--- config.mk ---
export PLATFORM = ihp-sg13g2
export DESIGN_NAME = cache_line_ctrl
export DESIGN_NICKNAME = d
export VERILOG_FILES = /design/src/rtl/cache_line_ctrl.sv
export SDC_FILE = /design/constraint.sdc
export NUM_CORES = 1
export LEC_CHECK = 0
export BUFFER_PORTS_ARGS = -buffer_cell sg13g2_buf_1
export CORE_UTILIZATION = 30
export CTS_BUF_LIST = sg13g2_buf_16
export CTS_CLUSTER_DIAMETER = 30
export DETAILED_ROUTE_END_ITERATION = 10
export GPL_TIMING_DRIVEN = 0
export PLACE_DENSITY = 0.5
export SKIP_LAST_GASP = 1
export SLEW_MARGIN = 20
export SYNTH_ARGS = -nofsm -noshare
export SYNTH_HDL_FRONTEND = slang
export SYNTH_SLANG_ARGS = --single-unit
--- constraint.sdc ---
create_clock -name clk -period 3.7 [get_ports clk]
set_clock_uncertainty 0.1 [all_clocks]
set_input_delay 0.74 -clock clk [delete_from_list [all_inputs] [get_ports clk]]
set_output_delay 0.74 -clock clk [all_outputs]
set_load 0.005 [all_outputs]
--- src/rtl/cache_line_ctrl.sv ---
// Controller for a direct-mapped, read-only cache: tag compare, multi-beat line
// refill from memory, and whole-cache invalidation. Valid bits live in this block.
module cache_line_ctrl #(
    parameter int ADDR_WIDTH   = 32,
    parameter int INDEX_LENGTH = 6,
    parameter int WORD_OFF     = 2,
    parameter int TAG_LENGTH   = ADDR_WIDTH - INDEX_LENGTH - WORD_OFF - 2
) (
    input  logic                    clk,
    input  logic                    rst,
    input  logic                    cpu_req,
    input  logic [ADDR_WIDTH-1:0]   cpu_addr,
    output logic                    cpu_ready,
    input  logic                    flush,
    output logic                    flush_done,
    output logic [INDEX_LENGTH-1:0] tag_index,
    output logic [TAG_LENGTH-1:0]   tag_in,
    output logic                    tag_w_en,
    input  logic [TAG_LENGTH-1:0]   tag_out,
    output logic [INDEX_LENGTH-1:0] data_index,
    output logic [WORD_OFF-1:0]     data_word,
    output logic                    data_w_en,
    output logic                    mem_req,
    output logic [ADDR_WIDTH-1:0]   mem_addr,
    input  logic                    mem_rvalid
);

    localparam int CACHE_LINE_NUM = 2**INDEX_LENGTH;

    typedef enum logic [1:0] {IDLE, LOOKUP, REFILL, UPDATE} state_t;

    state_t                    state;
    logic [TAG_LENGTH-1:0]     latTag;
    logic [INDEX_LENGTH-1:0]   latIndex;
    logic [WORD_OFF-1:0]       latWord;
    logic [WORD_OFF-1:0]       beatCnt;
    logic [CACHE_LINE_NUM-1:0] validBits;
    logic                      flushPend;
    logic                      flushDoneQ;

    logic [WORD_OFF-1:0]       reqWord;
    logic [INDEX_LENGTH-1:0]   reqIndex;
    logic [TAG_LENGTH-1:0]     reqTag;
    logic                      hit;
    logic                      unusedByteBits;

    // Byte-within-word bits play no part in a word-granular read-only cache.
    assign unusedByteBits = ^cpu_addr[1:0];
    assign reqWord        = cpu_addr[WORD_OFF+1:2];
    assign reqIndex       = cpu_addr[WORD_OFF+2 +: INDEX_LENGTH];
    assign reqTag         = cpu_addr[ADDR_WIDTH-1 -: TAG_LENGTH];

    assign hit = validBits[latIndex] && (tag_out == latTag);

    assign cpu_ready  = (state == LOOKUP) && hit;
    assign flush_done = flushDoneQ;
    assign tag_index  = latIndex;
    assign tag_in     = latTag;
    assign tag_w_en   = (state == UPDATE);
    assign data_index = latIndex;
    assign data_word  = (state == REFILL) ? beatCnt : latWord;
    assign data_w_en  = (state == REFILL) && mem_rvalid;
    assign mem_req    = (state == REFILL);
    assign mem_addr   = {latTag, latIndex, {(WORD_OFF + 2){1'b0}}};

    always_ff @(posedge clk or negedge rst) begin
        if (!rst) begin
            state      <= IDLE;
            latTag     <= '0;
            latIndex   <= '0;
            latWord    <= '0;
            beatCnt    <= '0;
            validBits  <= '0;
            flushPend  <= 1'b0;
            flushDoneQ <= 1'b0;
        end else begin
            flushDoneQ <= 1'b0;
            // A flush seen while busy is remembered and served on return to IDLE.
            if (state != IDLE && flush) begin
                flushPend <= 1'b1;
            end
            unique case (state)
                IDLE: begin
                    if (flush || flushPend) begin
                        validBits  <= '0;
                        flushDoneQ <= 1'b1;
                        flushPend  <= 1'b0;
                    end else if (cpu_req) begin
                        latTag   <= reqTag;
                        latIndex <= reqIndex;
                        latWord  <= reqWord;
                        state    <= LOOKUP;
                    end
                end
                LOOKUP: begin
                    if (hit) begin
                        state <= IDLE;
                    end else begin
                        beatCnt <= '0;
                        state   <= REFILL;
                    end
                end
                REFILL: begin
                    if (mem_rvalid) begin
                        beatCnt <= beatCnt + 1'b1;
                        if (beatCnt == '1) begin
                            state <= UPDATE;
                        end
                    end
                end
                UPDATE: begin
                    validBits[latIndex] <= 1'b1;
                    state               <= LOOKUP;
                end
                default: state <= IDLE;
            endcase
        end
    end

endmodule

--- ihp-sg13g2_excerpts/config.mk ---
# From ihp-sg13g2/config.mk (excerpt)
# The design's config.mk overrides what is set with ?=.
export DONT_USE_CELLS += \
sg13g2_lgcp_1 \
sg13g2_sighold \
sg13g2_slgcp_1 \
sg13g2_dfrbp_2
export MIN_ROUTING_LAYER    ?= Metal2
export MAX_ROUTING_LAYER    ?= Metal5
--- ihp-sg13g2_excerpts/tech.lef ---
# From ihp-sg13g2/lef/sg13g2_tech.lef (excerpt)
LAYER Metal1
  TYPE ROUTING ;
  DIRECTION HORIZONTAL ;
  PITCH 0.42 ;
  WIDTH 0.16 ;
END Metal1
LAYER Metal2
  TYPE ROUTING ;
  DIRECTION VERTICAL ;
  PITCH 0.48 ;
  WIDTH 0.20 ;
END Metal2
LAYER Metal3
  TYPE ROUTING ;
  DIRECTION HORIZONTAL ;
  PITCH 0.42 ;
  WIDTH 0.20 ;
END Metal3
LAYER Metal4
  TYPE ROUTING ;
  DIRECTION VERTICAL ;
  PITCH 0.48 ;
  WIDTH 0.20 ;
END Metal4
LAYER Metal5
  TYPE ROUTING ;
  DIRECTION HORIZONTAL ;
  PITCH 0.42 ;
  WIDTH 0.20 ;
END Metal5
# From ihp-sg13g2/lef/sg13g2_stdcell.lef (excerpt)
SITE CoreSite
  CLASS CORE ;
  SIZE 0.48 BY 3.78 ;
END CoreSite
--- ihp-sg13g2_excerpts/setRC.tcl ---
# From ihp-sg13g2/setRC.tcl (excerpt)
# Resistance in kohm and capacitance in pF, per um of wire. Final timing uses extracted values instead.
set_layer_rc -layer Metal2 -resistance 2.53519E-03 -capacitance 1.69121E-04
set_layer_rc -layer Metal3 -resistance 1.54329E-03 -capacitance 1.82832E-04
set_layer_rc -layer Metal4 -resistance 6.31424E-04 -capacitance 1.66454E-04
set_layer_rc -layer Metal5 -resistance 6.84051E-04 -capacitance 8.57431E-05
set_wire_rc -signal -resistance 2.07259E-03 -capacitance 1.73072E-04
set_wire_rc -clock -resistance 2.48603E-03 -capacitance 1.44812E-04
--- ihp-sg13g2_excerpts/cells.lib ---
/* An excerpt, not the whole library; the values are those that the flow read. Cells: for some kinds
   of gate, the type with the most instances after synthesis of the first run. It also covers part
   of the worst setup path after synthesis of the first run. Delay tables are given for some arcs of
   that path. Of an arc's conditions, only those that set its delay on the path are kept. Further
   tables are examples, with their first few index points only. Everything else is left out. */
/* ihp-sg13g2/lib/sg13g2_stdcell_typ_1p20V_25C.lib */
library (sg13g2_stdcell_typ_1p20V_25C) {
  delay_model : table_lookup;
  capacitive_load_unit (1,pf);
  leakage_power_unit : "1pW";
  time_unit : "1ns";
  voltage_unit : "1V";
  nom_temperature : 25;
  nom_voltage : 1.2;
  operating_conditions (sg13g2_stdcell_typ_1p20V_25C) {
    process : 1;
    temperature : 25;
    voltage : 1.2;
  }
  lu_table_template (TIMING_DELAY_7x7ds1) {
    variable_1 : input_net_transition;
    variable_2 : total_output_net_capacitance;
  }
  power_lut_template (passive_POWER_7x1ds1) {
    variable_1 : input_transition_time;
  }
  cell (sg13g2_a21oi_1) {
    area : 9.072;
    pin (Y) {
      direction : "output";
      function : "!((A1*A2)+B1)";
      max_capacitance : 0.3;
      timing () {
        related_pin : "B1";
        timing_sense : negative_unate;
        timing_type : combinational;
        when : "(A1 * !A2)";
        cell_rise (TIMING_DELAY_7x7ds1) {
          index_1 ("0.0186, 0.0966, 0.174, 0.3294, 0.6408, 1.263, 2.5074");
          index_2 ("0.001, 0.0234, 0.039, 0.0648, 0.108, 0.18, 0.3");
          values ( \
            "0.0442518, 0.177882, 0.26846, 0.41776, 0.667508, 1.08338, 1.7764", \
            "0.0714742, 0.213119, 0.303945, 0.453705, 0.703854, 1.11994, 1.81422", \
            "0.0880628, 0.246723, 0.338496, 0.488213, 0.738568, 1.15557, 1.84807", \
            "0.110441, 0.306734, 0.407092, 0.56081, 0.811394, 1.22783, 1.92065", \
            "0.141166, 0.397947, 0.520893, 0.695059, 0.958079, 1.3774, 2.0701", \
            "0.181362, 0.523613, 0.681658, 0.900786, 1.2082, 1.66193, 2.36418", \
            "0.233712, 0.687653, 0.901985, 1.1898, 1.58521, 2.13159, 2.91669" \
          );
        }
      }
    }
    pin (A1) {
      direction : "input";
      capacitance : 0.00301392;
    }
    pin (A2) {
      direction : "input";
      capacitance : 0.00304949;
    }
    pin (B1) {
      direction : "input";
      capacitance : 0.00287829;
    }
  }
  cell (sg13g2_dfrbpq_1) {
    area : 48.9888;
    cell_leakage_power : 510.516;
    pin (Q) {
      direction : "output";
      function : "IQ";
      max_capacitance : 0.3;
    }
    pin (CLK) {
      direction : "input";
      capacitance : 0.00276968;
      internal_power () {
        rise_power (passive_POWER_7x1ds1) {
          index_1 ("0.0186, 0.0966");
          values ( \
            "0.0110468, 0.0106605" \
          );
        }
      }
    }
    pin (D) {
      direction : "input";
      capacitance : 0.00141962;
    }
    pin (RESET_B) {
      direction : "input";
      capacitance : 0.00508666;
    }
    ff (IQ,IQN) {
      clear : "RESET_B'";
      clocked_on : "CLK";
      next_state : "D";
    }
  }
  cell (sg13g2_nand2_1) {
    area : 7.2576;
    cell_leakage_power : 81.2456;
    pin (Y) {
      direction : "output";
      function : "!(A*B)";
      max_capacitance : 0.3;
    }
    pin (A) {
      direction : "input";
      capacitance : 0.00288593;
    }
    pin (B) {
      direction : "input";
      capacitance : 0.00297812;
    }
  }
  cell (sg13g2_o21ai_1) {
    area : 9.072;
    cell_leakage_power : 126.64;
    pin (Y) {
      direction : "output";
      function : "!((A1+A2)*B1)";
      max_capacitance : 0.3;
    }
    pin (A1) {
      direction : "input";
      capacitance : 0.00337155;
    }
    pin (A2) {
      direction : "input";
      capacitance : 0.0033406;
    }
    pin (B1) {
      direction : "input";
      capacitance : 0.00320963;
    }
  }
  cell (sg13g2_xnor2_1) {
    area : 14.5152;
    pin (Y) {
      direction : "output";
      function : "!(A^B)";
      max_capacitance : 0.3;
      timing () {
        related_pin : "A";
        timing_sense : positive_unate;
        timing_type : combinational;
        when : "B";
        cell_rise (TIMING_DELAY_7x7ds1) {
          index_1 ("0.0186, 0.0966, 0.174, 0.3294, 0.6408, 1.263, 2.5074");
          index_2 ("0.001, 0.0234, 0.039, 0.0648, 0.108, 0.18, 0.3");
          values ( \
            "0.0729248, 0.140903, 0.184162, 0.255574, 0.375121, 0.574498, 0.906366", \
            "0.10391, 0.172873, 0.216345, 0.287862, 0.407449, 0.606753, 0.939012", \
            "0.125105, 0.195179, 0.238819, 0.31038, 0.43007, 0.62939, 0.961544", \
            "0.155739, 0.228027, 0.271689, 0.343391, 0.463161, 0.66248, 0.994477", \
            "0.198068, 0.277419, 0.320882, 0.392566, 0.512153, 0.711541, 1.04369", \
            "0.25358, 0.345386, 0.390384, 0.462101, 0.581458, 0.78095, 1.11214", \
            "0.325783, 0.438232, 0.486742, 0.560578, 0.68154, 0.882217, 1.21422" \
          );
        }
      }
    }
    pin (A) {
      direction : "input";
      capacitance : 0.00562179;
    }
    pin (B) {
      direction : "input";
      capacitance : 0.00508831;
    }
  }
}
======== After elaboration in Yosys (flattened, before gate mapping) ========
Index checks and enable logic that the tools add are counted.
operators by class
  equality and inequality tests ........... 11
  muxes and demuxes ....................... 21
  magnitude comparators ................... 2
  add/sub/neg operators ................... 1
  bitwise logic cells ..................... 2
  reduce and logical (&&, ||, !) cells .... 14
operator list
  kind                                                                           number
  64-bit case mux with 2 select lines                                            1
  64-bit two-way mux                                                             1
  64-bit OR                                                                      1
  22-bit == test                                                                 1
  2-bit two-way mux                                                              8
  2-bit != test (second input constant)                                          4
  2-bit case mux with 4 select lines                                             1
  6-bit by 7-bit less-than comparator with 1-bit output (second input constant)  1
  1-bit two-way mux                                                              7
  1-bit binary-select mux with 6-bit select                                      1
  1-bit demux with 6-bit select                                                  1
  2-bit == test (second input constant)                                          3
  6-bit by 1-bit >= comparator with 1-bit output (second input constant)         1
  3-bit AND reduction                                                            2
  2-bit nonzero test                                                             3
  1-bit logical AND                                                              5
  2-bit by 1-bit != test with 1-bit output (second input constant)               2
  2-bit case mux with 2 select lines                                             1
  4-bit AND reduction                                                            1
  2-bit by 1-bit adder with 2-bit output (second input constant)                 1
  2-bit by 1-bit == test with 1-bit output (second input constant)               1
  2-bit zero test                                                                1
  2-bit AND reduction                                                            1
  1-bit logical OR                                                               1
  1-bit NOT                                                                      1
storage, ports and cells
  logic and storage cells ................. 59
  output and inout port bits .............. 73
  register bits after elaboration ......... 100
  input port bits ......................... 59

======== Depth between registers and ports, before layout ========
Gate-level depths: netlist of the first run.
  depth after elaboration ................. 6
  depth in mapped cells ................... 8

======== Worst setup path before layout of the first run ========
OpenSTA, ideal clock, no wires.
  path type ............................... input to output
  from .................................... input tag_out[20]
  to ...................................... output cpu_ready
  required time ........................... 2.860 ns
  stages .................................. 5
  arrival ................................. 1.288 ns
  path slack .............................. 1.572 ns
  cell sequence ........................... xnor2_1 -> nand4_1 -> nor4_1 -> nand3_1 -> a21oi_1
between the ends
  cells in the longest elaborated chain, start to end .. 3
RTL lines
  what               RTL line  text
  from (decl)        19        input logic [TAG_LENGTH-1:0] tag_out,
  22-bit == test     53        assign hit = validBits[latIndex] && (tag_out == latTag);
  1-bit logical AND  53
  1-bit logical AND  55        assign cpu_ready = (state == LOOKUP) && hit;
  to (decl)          13        output logic cpu_ready,
Every way passes these cells.

======== Worst setup path after layout of the first run ========
  from .................................... register latIndex[0], in the netlist data_index[0]
  to ...................................... output cpu_ready
between the ends
  cells in the longest elaborated chain, start to end .. 4
RTL lines
  what                                       RTL line  text
  from (decl)                                34        logic [INDEX_LENGTH-1:0] latIndex;
  from (signal assigned)                     90        latIndex <= reqIndex;
  1-bit binary-select mux with 6-bit select  53
  1-bit two-way mux (implied by the code)    53
  1-bit logical AND                          53
  1-bit logical AND                          55
Every way passes these cells. The select of a mux whose other input is x is not followed.

======== Use of the excerpt's cells after synthesis of the first run ========
cells by type
  cell                           number  total area (um2)
  dfrbpq_1                       100     4898.9
  nand2_1                        79      573.4
  o21ai_1                        71      644.1
  xnor2_1                        15      217.7
  a21oi_1                        12      108.9
  types not in the excerpt (30)  238     2819.2
  total                          515     9262.1

======== Cell delays on the worst setup path before layout of the first run ========
OpenSTA, ideal clock, no wires.
launch
  path type ............................... input to output
  arrival at the input port ............... 0.7400 ns
arcs
  cell     arc      edge in and out  input transition (ns)  fanout  load capacitance (pF)  cell delay (ns)
  xnor2_1  A to Y   rise to rise     0.0000                 2       0.0060                 0.0807
  nand4_1  D to Y   rise to fall     0.0870                 1       0.0030                 0.1219
  nor4_1   A to Y   fall to rise     0.0800                 1       0.0031                 0.1609
  nand3_1  C to Y   rise to fall     0.1205                 1       0.0028                 0.0997
  a21oi_1  B1 to Y  fall to rise     0.0650                 1       0.0050                 0.0852
at the end point
  arrival ................................. 1.2884 ns
  required time ........................... 2.8600 ns
  path slack .............................. 1.5716 ns

==> results.md, run 1 <==
* Power share of the sequential group at around 45%
* Xor/xnor share of the synthesized area at 3.448%
* Largest fanout on the critical path at 8
* Die Footprint at approximately 44000 sq um
* Post-CTS sizing at 0
* Estimated wirelength of the detail-placed design at between 15000 and 20000 um
* #FFs+latches synth at 100
* Mapped Avg Cell Area at 17.99 sq um
* Clock buffer depth at 2
* Number of buffers created by CTS at 17
* Fill cells at between 1500 and 2000
* Total power at between 4 and 5 mW
* Worst-path clk slew at 0.03 ns
* Critical path arrival at between 2 and 2.5 ns
* Main combinational cell family by area after synthesis: simple AND/OR/NAND/NOR gates
* Crit Path Class: flip-flop to primary output
* Failing checks: fanout limit
* GR Util All Layers at ~7%
* Share of layout cells above drive strength 1 at ~5.5%
* Clk pwr share at 23.9%
* Post-synthesis sequential area ratio at a little over half
* First-pass GRT wire length at 34610 um
* Leak Pwr at ~1300 nW
* Tcrit/Tclk final at roughly four fifths
* Final Hold Viols at 0
* Comb power frac at 31.4%
* TritonRoute pass-1 iters at 4
* Worst EP required at around 2.9 ns
* Pwr/cell area at around 370 nW/um^2
* Number of global-route vias before repair at roughly 4700
* Tmin final at between 2 and 3 ns
* Post-Layout Inst Area at 11340 sq um
* GR Overflow Total at 0
* Wirelength per Cell at between 30 and 40 um
* Synth top area cells: dfrbpq_1 (53%), mux2_1 (8.8%), o21ai_1 (7.0%)
* RSZ-0062 raised after global routing: false
* Max-fanout violation count at 1
* Post-CTS setup buffers at 0
* Final setup fails at 0
* Cell taking the most area after synthesis: dfrbpq_1
* Netlist cell types at 35
* Outcome: finished, violations left
* Final WS setup at between 0.7 and 0.8 ns
* Cts hold-fix bufs at 0
* Fraction of the mapped netlist area in simple logic gates at between 10% and 20%
* Cell Area, Placed at between 10000 and 15000 sq um
* Core area at just over 30000 sq um
* Total number of yosys warnings at 1
* Top cell type's share of synthesized area at between 50 and 60%
* WL final at between 20000 and 25000 um
* Initial Utilization at a little under a third
* Peak supply drop at 0.005301 V
* Clock Latency Late Sink at approximately 0.21 ns
* Post-synthesis mux area share at approximately a tenth
* Tightest Pin Transition at about 0.41 ns
* Top FF cell, synth: dfrbpq_1
* 1st-iter DRT viols at roughly 170
* Synth cell count leaders: dfrbpq_1 (100), nand2_1 (79), o21ai_1 (71)
* Largest net degree at the start of global routing at 17
* Sw power at 1.160 mW
* Critical path, cell by cell: buf_16 > buf_1 > buf_2 > buf_1 > mux2_1 > o21ai_1 > a21oi_1 > nor4_2 > a21oi_1 > buf_1
* Ant. Diodes at 0
* Vias per Instance at 6.063
* Max Freq at 337.5 MHz
* Setup TNS at 0 ns
* Switching share of power at 27.53%
* Clock sink count at 100
* Reg2reg setup slack at 1.65 ns
* Post-Syn Instances at 515
* Max Slew Vio Count at 0
* Post-synthesis compound-gate area fraction at between 10% and 20%
* Count leader, synth: dfrbpq_1
* Critical-path top delay cell: nor4_2
* Slew HR at a little over four fifths
* Die Y at around 210 um
* Initial antenna violation count at 0
* Nets@finish at approximately 760
* Crit path capture type: primary output
* Dpl ws at 0.9458 ns
* Number of remaining DRC errors at 0
* TAP cells at 0
* Via Count at ~4300
* Critical path's most frequent cell: buf_1
* HP Class: flip-flop to flip-flop
* Max Cap Viol at 0
* IO Pins at 132
* Gpl congestion at between 0.5 and 0.6
* Site row count at 46
* CTS Root Cell: buf_16
* Internal at around 3 mW
* Number of I/O port buffers at between 100 and 150
* Critical Path Max Stage Delay at 0.28 ns
* DIE WIDTH at roughly 210 um
* TritonCTS clock tree: done
* CP startpoint kind: flip-flop
* H-tree depth at 4
* Area grow syn2layout at 22.43%
* Final ANT Viol Nets at 0
* Synth Cell Area at between 9000 and 10000 sq um
==> worst max-delay path: cells and delay by family (launching register included) <==
kind / cells / cell delay, ns
buffers and inverters: 5 / 0.78
AO/OA/AOI/OAI: 3 / 0.37
AND/OR/NAND/NOR: 1 / 0.28
flip-flops: 1 / 0.27
multiplexers: 1 / 0.21
==> through the flow <==
stage                     cells  hold WS [ns]  util (%)
final                       715        0.1808     37.22
after detailed placement    686        0.1743     34.48
after floorplan             518        0.1605         -
after global placement      643        0.1717     33.45
after global routing        715        0.1936     37.22
after CTS                   715        0.1824     37.22
==> cells by family after synthesis <==
family                 Yosys count
multiplexers                    48
other                            1
AO/OA/AOI/OAI                  102
buffers and inverters           80
flip-flops                     100
XOR/XNOR                        22
AND/OR/NAND/NOR                162
==> area by class of cell <==
class	count	area [sq um]	area share, %
flip-flops and latches	100	4899	43.20
clock inverters	12	65.32	0.5760
plain buffers	71	665.9	5.872
clock buffers	17	771.1	6.800
tie cells	4	29.03	0.2560
inverters	9	50.80	0.4480
repair buffers	168	1219	10.75
multi-input cells	334	3640	32.10
==> flip-flops by register name, summed over array words and instances, names as in the netlist <==
signal      count
tag_in         22
beatCnt         2
flushPend       1
validBits      64
latWord         2
state           2
flush_done      1
data_index      6
==> routing by layer <==
metal	up-vias	wire length (um)	global-route usage [%]
Metal5	-	0	0
Metal3	76	11290	12.20
Metal1	2205	-	-
Metal4	0	514	0.03994
Metal2	2054	11110	16.02
==> power groups by stage <==
stage | combinational, mW | clock, mW | sequential (mW)
CTS | 1.33 | 1.02 | 1.89
finish | 1.32 | 1.01 | 1.88
global route | 1.45 | 1.06 | 1.91
global placement | 1.25 | 0 | 1.90
detailed placement | 1.32 | 0 | 1.90
floorplan | 0.801 | 0 | 1.87
==> cells in the final DEF (no fill, tap or decap), types with 3 or more instances in the layout <==
cell type	instances
xor2_1	7
xnor2_1	15
or3_1	4
nor2b_1	12
nand2_1	79
tielo	4
a221oi_1	7
and3_1	3
nand3b_1	3
nand4_1	9
a22oi_1	10
and2_1	9
dfrbpq_1	100
buf_16	18
buf_2	9
mux4_1	3
nor2_1	12
nand2b_1	8
a21oi_1	12
nand3_1	11
buf_1	222
nor4_1	5
o21ai_1	71
inv_1	20
buf_8	5
mux2_1	45
==> final timing paths <==
check | start | to | cells past startpoint
hold reg to reg | validBits[58]$_DFFE_PN0P_ | validBits[58]$_DFFE_PN0P_ | 2
setup / recovery | data_index[0]$_DFFE_PN0P_ | cpu_ready | 10
hold / removal | validBits[58]$_DFFE_PN0P_ | validBits[58]$_DFFE_PN0P_ | 2
min in group asynchronous | rst | tag_in[7]$_DFFE_PN0P_ | 2
max in group asynchronous | rst | beatCnt[1]$_DFFE_PN0P_ | 5
setup reg to reg | data_index[0]$_DFFE_PN0P_ | state[1]$_DFFE_PN0P_ | 9
Power figures use the tool's default switching activity.
==> run 2, diff against run 1 <==
Settings changed: ABC_AREA set to 1, PLACE_DENSITY 0.5 to 0.49.
Clock period 3.7 ns to 3.1 ns, I/O delays scaled along.
==> results.md, run 2 <==
* Outcome: finished, violations left
* Failing checks: fanout limit
* Share of layout cells above drive strength 1 at under 10%
* Initial antenna violation count at 0
* Site row count at between 40 and 50
* Cell Area, Placed at 10900 sq um
* Top cell type's share of synthesized area at approximately half
* Post-Syn Instances at between 600 and 700
* Worst hold start: beatCnt[1]$_DFFE_PN0P_
* Largest fanout on the critical path at 8
* H-tree depth at 4
* DR WL Metal3 at approximately 12000 um
* DR WL Metal4 at roughly 850 um
* GR Util All Layers at under 10%
* Final setup fails at 0
* TritonCTS clock tree: done
* Synth cell count leaders: nand2_1 (169), dfrbpq_1 (100), o21ai_1 (69)
* Most common cell after layout, fill and taps aside: buf_1
* Nets@finish at roughly 900
* TritonRoute pass-1 iters at 4
* Leak Pwr at roughly 1300 nW
* Number of global-route vias before repair at 5118
* Tcrit/Tclk final at 87.47%
* Cell taking the most area after synthesis: dfrbpq_1
* Slew HR at slightly above 80%
* Via Count at around 4800
* Top FF cell, synth: dfrbpq_1
* Synth Cell Area at between 9000 and 10000 sq um
* 1st-iter DRT viols at 207
* RSZ-0062 raised after global routing: false
* Vias per Instance at 5.673
* Max reg flops at 64
* Gpl congestion at between 0.6 and 0.7
* HP Class: flip-flop to flip-flop
* Final ANT Viol Nets at 0
* Reg2reg end: beatCnt[0]$_DFFE_PN0P_
* Initial Utilization at a little over 30%
* Max Cap Viol at 0
* CP bufs+invs at 6
* Hold path cells at 2
* GR Overflow Total at 0
* Final Hold Viols at 0
* Non-filler cells in the finished layout at approximately 850
* CP delay by family, top: buffers and inverters
* Cts hold-fix bufs at 0
* Total number of yosys warnings at 1
* Tmin final at approximately 2.7 ns
* Die Footprint at 46170 sq um
* Critical-path top delay cell: dfrbpq_1
* Worst-path clk slew at around 0.030 ns
* Crit path capture type: primary output
* DIE WIDTH at between 200 and 250 um
* Clock buffer depth at 2
* Reg2reg setup slack at between 1 and 1.5 ns
* Commonest cells after routing, fill and taps aside: buf_1 (212), nand2_1 (169), dfrbpq_1 (100)
* Number of remaining DRC errors at 0
* Tightest Pin Transition at around 0.48 ns
* Number of I/O port buffers at ~130
* Post-synthesis sequential area ratio at 50.48%
* TAP cells at 0
* Post-CTS setup buffers at 0
* WHS Endpoint: beatCnt[1]$_DFFE_PN0P_
* Estimated wirelength of the detail-placed design at around 19000 um
* #FFs+latches synth at 100
* Synth top area cells: dfrbpq_1 (50%), nand2_1 (13%), o21ai_1 (6.4%)
* Final Util at ~37%
* Largest net degree at the start of global routing at 17
* FF-to-FF Start: data_index[0]$_DFFE_PN0P_
* Metal2 Wirelength at 12040 um
* Largest register by flop count: validBits
* Max-fanout violation count at 1
* Critical path, cell by cell: buf_16 > buf_8 > buf_1 > buf_8 > buf_1 > nand3_1 > nand2_1 > nor2_2 > nand2_2 > nand2_2 > nand2_2 > nor2_2 > nand2_2 > and4_1 > buf_1
* Critical path's most frequent cell: nand2_2
* Post-CTS sizing at 0
* Count leader, synth: nand2_1
* Peak supply drop at between 0.05 and 0.06 V
* Final WS setup at 0.3883 ns
* Netlist cell types at 31
* IO Pins at ~130
* Area grow syn2layout at 20.96%
* Number of buffers created by CTS at 17
* Max Slew Vio Count at 0
* Wirelength per Cell at about 29 um
* Mapped Avg Cell Area at about 15 sq um
* Cell count after placement at approximately 820
* Die Y at approximately 210 um
* CP startpoint kind: flip-flop
* Pwr/cell area at 428.7 nW/um^2
* Crit Path Class: flip-flop to primary output
* CTS Root Cell: buf_16
* Core area at roughly 32000 sq um
* Clock Latency Late Sink at about 0.22 ns
* Ant. Diodes at 0
* Post-Layout Inst Area at around 12000 sq um
* Critical Path Max Stage Delay at 0.25 ns
* Worst EP required at 2.38 ns
* First-pass GRT wire length at about 37000 um
* Dpl ws at roughly 0.61 ns
* WL final at between 20000 and 25000 um
* Max Freq at 368.8 MHz
* R2R depth at 17
* Critical path arrival at between 1.5 and 2 ns
* Total power at 5.033 mW
* Clock sink count at 100
* Setup crit start: data_index[0]$_DFFE_PN0P_
run 2: cell count changes after synthesis, moves of 15 or more:
cell | before | now
inv_1 | 8 | 46
nand2_2 | 1 | 18
nor3_1 | 0 | 15
nor2_1 | 12 | 57
mux2_1 | 45 | 12
nand3_1 | 11 | 32
nand2_1 | 79 | 169
run 2: report_power, final:
group          switching [mW]  internal (mW)
sequential              0.192           2.18
combinational           0.859          0.588
clock                   0.411          0.803
run 2: routing by layer:
layer,GRT usage [%],share of wire [%]
Metal5,0,0.11
Metal4,0.06682,3.4
Metal3,12.75,48
Metal2,17.14,48
run 2: worst max path at each step:
stage | to | slack (ns) | depth (start not counted)
after CTS | cpu_ready | 0.33 | 15
after floorplan | cpu_ready | 1.22 | 7
final | cpu_ready | 0.39 | 15
after global placement | flush_done$_DFF_PN0_ | -0.42 | 1
after global routing | cpu_ready | 0.19 | 15
after detailed placement | cpu_ready | 0.61 | 15
run 2: layout make-up:
cell class	instances	area [sq um]
Clock buffer	17	771.1
Buffer	58	602.4
Timing Repair Buffer	162	1176
Tie cell	4	29.03
Fill cell	2139	20150
Multi-Input combinational cell	445	3917
Inverter	49	279.4
Clock inverter	12	65.32
Sequential cell	100	4899
run 2: stage by stage:
step | setup TNS (ns) | hold WS, ns
final | 0 | 0.1861
after global routing | 0 | 0.1985
after CTS | 0 | 0.1885
after detailed placement | 0 | 0.1810
after global placement | -37.89 | 0.1768
after floorplan | 0 | 0.1658
run 2: logic make-up (layout without fill, tap and decap cells):
family | count (synthesis) | in the layout | share of synthesized area [%]
and+or+nand+nor | 325 | 325 | 27.30
buffers and inverters | 107 | 298 | 9.086
DFF | 100 | 100 | 50.48
AOI/OAI and AO/OA | 98 | 98 | 9.328
muxes | 12 | 12 | 2.243
xor gates and xnor gates | 10 | 10 | 1.496
other | 1 | 4 | 0.07478
run 2: worst reg2reg max path: stages (launching register included):
cell      delay (ns)
dfrbpq_1        0.25
buf_16          0.12
buf_8           0.07
buf_1           0.23
buf_8           0.15
buf_1           0.23
nand3_1         0.14
nand2_1         0.08
nor2_2          0.04
nand2_2         0.04
nand2_2         0.05
nand2_2         0.04
nor2_2          0.04
nand2_2         0.05
nand2_2         0.10
nand3_1         0.08
nand2_1         0.05
nand2_1         0.04
==> run 3, diff against run 2 <==
Settings changed: ABC_AREA 1 to 0, PLACE_DENSITY 0.49 to 0.5.
Clock period 3.1 ns to 2.9 ns, I/O delays scaled along.
==> results.md, run 3 (synthesized netlist as in run 1, its figures left out) <==
* Final setup fails at 0
* GR Overflow Total at 0
* CP startpoint kind: flip-flop
* Site row count at 46
* Number of I/O port buffers at about 130
* Ant. Diodes at 0
* Leak Pwr at 1260 nW
* First-pass GRT wire length at about 35000 um
* DR WL Metal3 at 11310 um
* Pwr/cell area at approximately 470 nW/um^2
* Number of buffers created by CTS at 17
* Final Hold Viols at 0
* Fill cells at around 1900
* Cell Area, Placed at approximately 11000 sq um
* TAP cells at 0
* Estimated wirelength of the detail-placed design at 18050 um
* CTS Root Cell: buf_16
* Slew HR at 83.44%
* Commonest cells after routing, fill and taps aside: buf_1 (222), dfrbpq_1 (100), nand2_1 (79)
* Via Count at roughly 4300
* Worst-path clk slew at around 0.030 ns
* DIE WIDTH at 210.7 um
* Largest register by flop count: validBits
* TritonCTS clock tree: done
* WHS at around 0.18 ns
* Die Footprint at between 40000 and 50000 sq um
* Max Cap Viol at 0
* Largest fanout on the critical path at 8
* Tcrit/Tclk final at a little over nine tenths
* Clock Latency Late Sink at between 0.2 and 0.25 ns
* Worst EP required at 2.22 ns
* Failing checks: fanout limit
* Setup crit end: cpu_ready
* Core area at 30460 sq um
* Outcome: finished, violations left
* Critical Path Max Stage Delay at between 0.2 and 0.25 ns
* H-tree depth at 4
* IO Pins at about 130
* Peak supply drop at ~0.0067 V
* Critical path, cell by cell: buf_8 > buf_1 > or3_1 > buf_4 > buf_1 > nor2_1 > a22oi_1 > nand4_1 > nor4_2 > buf_2 > a21oi_1 > buf_1
* Nets@finish at ~770
* Max Freq at roughly 370 MHz
* Metal2 Wirelength at 10940 um
* Most common cell after layout, fill and taps aside: buf_1
* Area grow syn2layout at 22.62%
* Max reg flops at 64
* Tmin final at 2.727 ns
* Vias per Instance at ~6
* Reg2reg end: beatCnt[0]$_DFFE_PN0P_
* Number of global-route vias before repair at ~4700
* Initial antenna violation count at 0
* TritonRoute pass-1 iters at 4
* GR Util All Layers at around 7.0%
* Max-fanout violation count at 1
* R2R depth at 12
* Final ANT Viol Nets at 0
* Critical path's most frequent cell: buf_1
* Clock buffer depth at 2
* WL final at between 20000 and 25000 um
* Wirelength per Cell at ~32 um
* Number of remaining DRC errors at 0
* FF-to-FF Start: data_index[4]$_DFFE_PN0P_
* Clock sink count at 100
* Critical path arrival at roughly 2 ns
* Crit Path Class: flip-flop to primary output
* Critical-path top delay cell: dfrbpq_1
* Share of layout cells above drive strength 1 at roughly 5.7%
* Max Slew Vio Count at 0
* Gpl congestion at 0.5942
* DR WL Metal4 at 701 um
* Die Y at between 200 and 250 um
* HP Class: flip-flop to flip-flop
* Total power at around 5.4 mW
* Initial Utilization at a little under a third
* Post-Layout Inst Area at 11360 sq um
* Setup crit start: data_index[4]$_DFFE_PN0P_
* Largest net degree at the start of global routing at 17
* Reg2reg setup slack at 0.86 ns
* Tightest Pin Transition at 0.4151 ns
* 1st-iter DRT viols at 200
* Final Util at between 30% and 40%
* Crit path capture type: primary output
==> run 3: changes by cell type in the layout (fill, tap and decap cells not counted), sizes merged, moves of 19 or more <==
cell | previous run | this run
nand2 | 187 | 80
nor2 | 66 | 13
inv | 61 | 21
mux2 | 12 | 45
buf | 237 | 258
nand3 | 32 | 11
nor3 | 19 | 0
==> run 3: area by class of cell <==
class / instances / area (sq um) / area share (%)
Sequential cell: 100 / 4899 / 43.13
Multi-Input combinational cell: 334 / 3640 / 32.04
Timing Repair Buffer: 170 / 1237 / 10.89
Clock buffer: 17 / 771.1 / 6.789
Buffer: 71 / 665.9 / 5.863
Clock inverter: 12 / 65.32 / 0.5751
Inverter: 9 / 50.80 / 0.4473
Tie cell: 4 / 29.03 / 0.2556
==> run 3: critical path, delay by kind of cell (launching register included) <==
kind | cells | cell delay, ns
simple gates | 4 | 0.60
buf+inv | 6 | 0.79
flops | 1 | 0.22
compound gates | 2 | 0.21
==> run 3: what timing repair did <==
item,4_1_cts,5_1_grt
hold buffers,0,0
endpoints found under the setup margin,0,1
resized for setup,0,1
setup buffers,0,2
==> run 3: through the flow <==
stage | worst slack, ns | cells | setup TNS, ns
after floorplan | 1.092 | 518 | 0
after global placement | -0.4738 | 643 | -43.80
after detailed placement | 0.3058 | 686 | 0
after CTS | 0.04911 | 715 | 0
after global routing | -0.003201 | 717 | -0.003201
final | 0.1726 | 717 | 0
==> run 3: worst min-delay path by stage <==
stage / from / endpoint / slack [ns] / cells after the start
4_1_cts: validBits[42]$_DFFE_PN0P_ / validBits[42]$_DFFE_PN0P_ / 0.18 / 2
3_5_place_dp: validBits[42]$_DFFE_PN0P_ / validBits[42]$_DFFE_PN0P_ / 0.17 / 2
3_3_place_gp: validBits[16]$_DFFE_PN0P_ / validBits[16]$_DFFE_PN0P_ / 0.17 / 2
5_1_grt: validBits[58]$_DFFE_PN0P_ / validBits[58]$_DFFE_PN0P_ / 0.19 / 2
2_1_floorplan: validBits[34]$_DFFE_PN0P_ / validBits[34]$_DFFE_PN0P_ / 0.16 / 2
6_report: validBits[58]$_DFFE_PN0P_ / validBits[58]$_DFFE_PN0P_ / 0.18 / 2
==> run 3: layer usage <==
metal | part of all wire (%) | vias up | track usage, %
Metal1 | - | 2210 | -
Metal2 | 48 | 2044 | 16.02
Metal3 | 49 | 86 | 12.20
Metal4 | 3.1 | 0 | 0.03994
Metal5 | 0 | - | 0
==> run 3: power by group <==
part	internal [mW]	switching, mW
Sequential	2.24	0.165
Combinational	0.806	0.885
Clock	0.858	0.426
Total	3.90	1.48
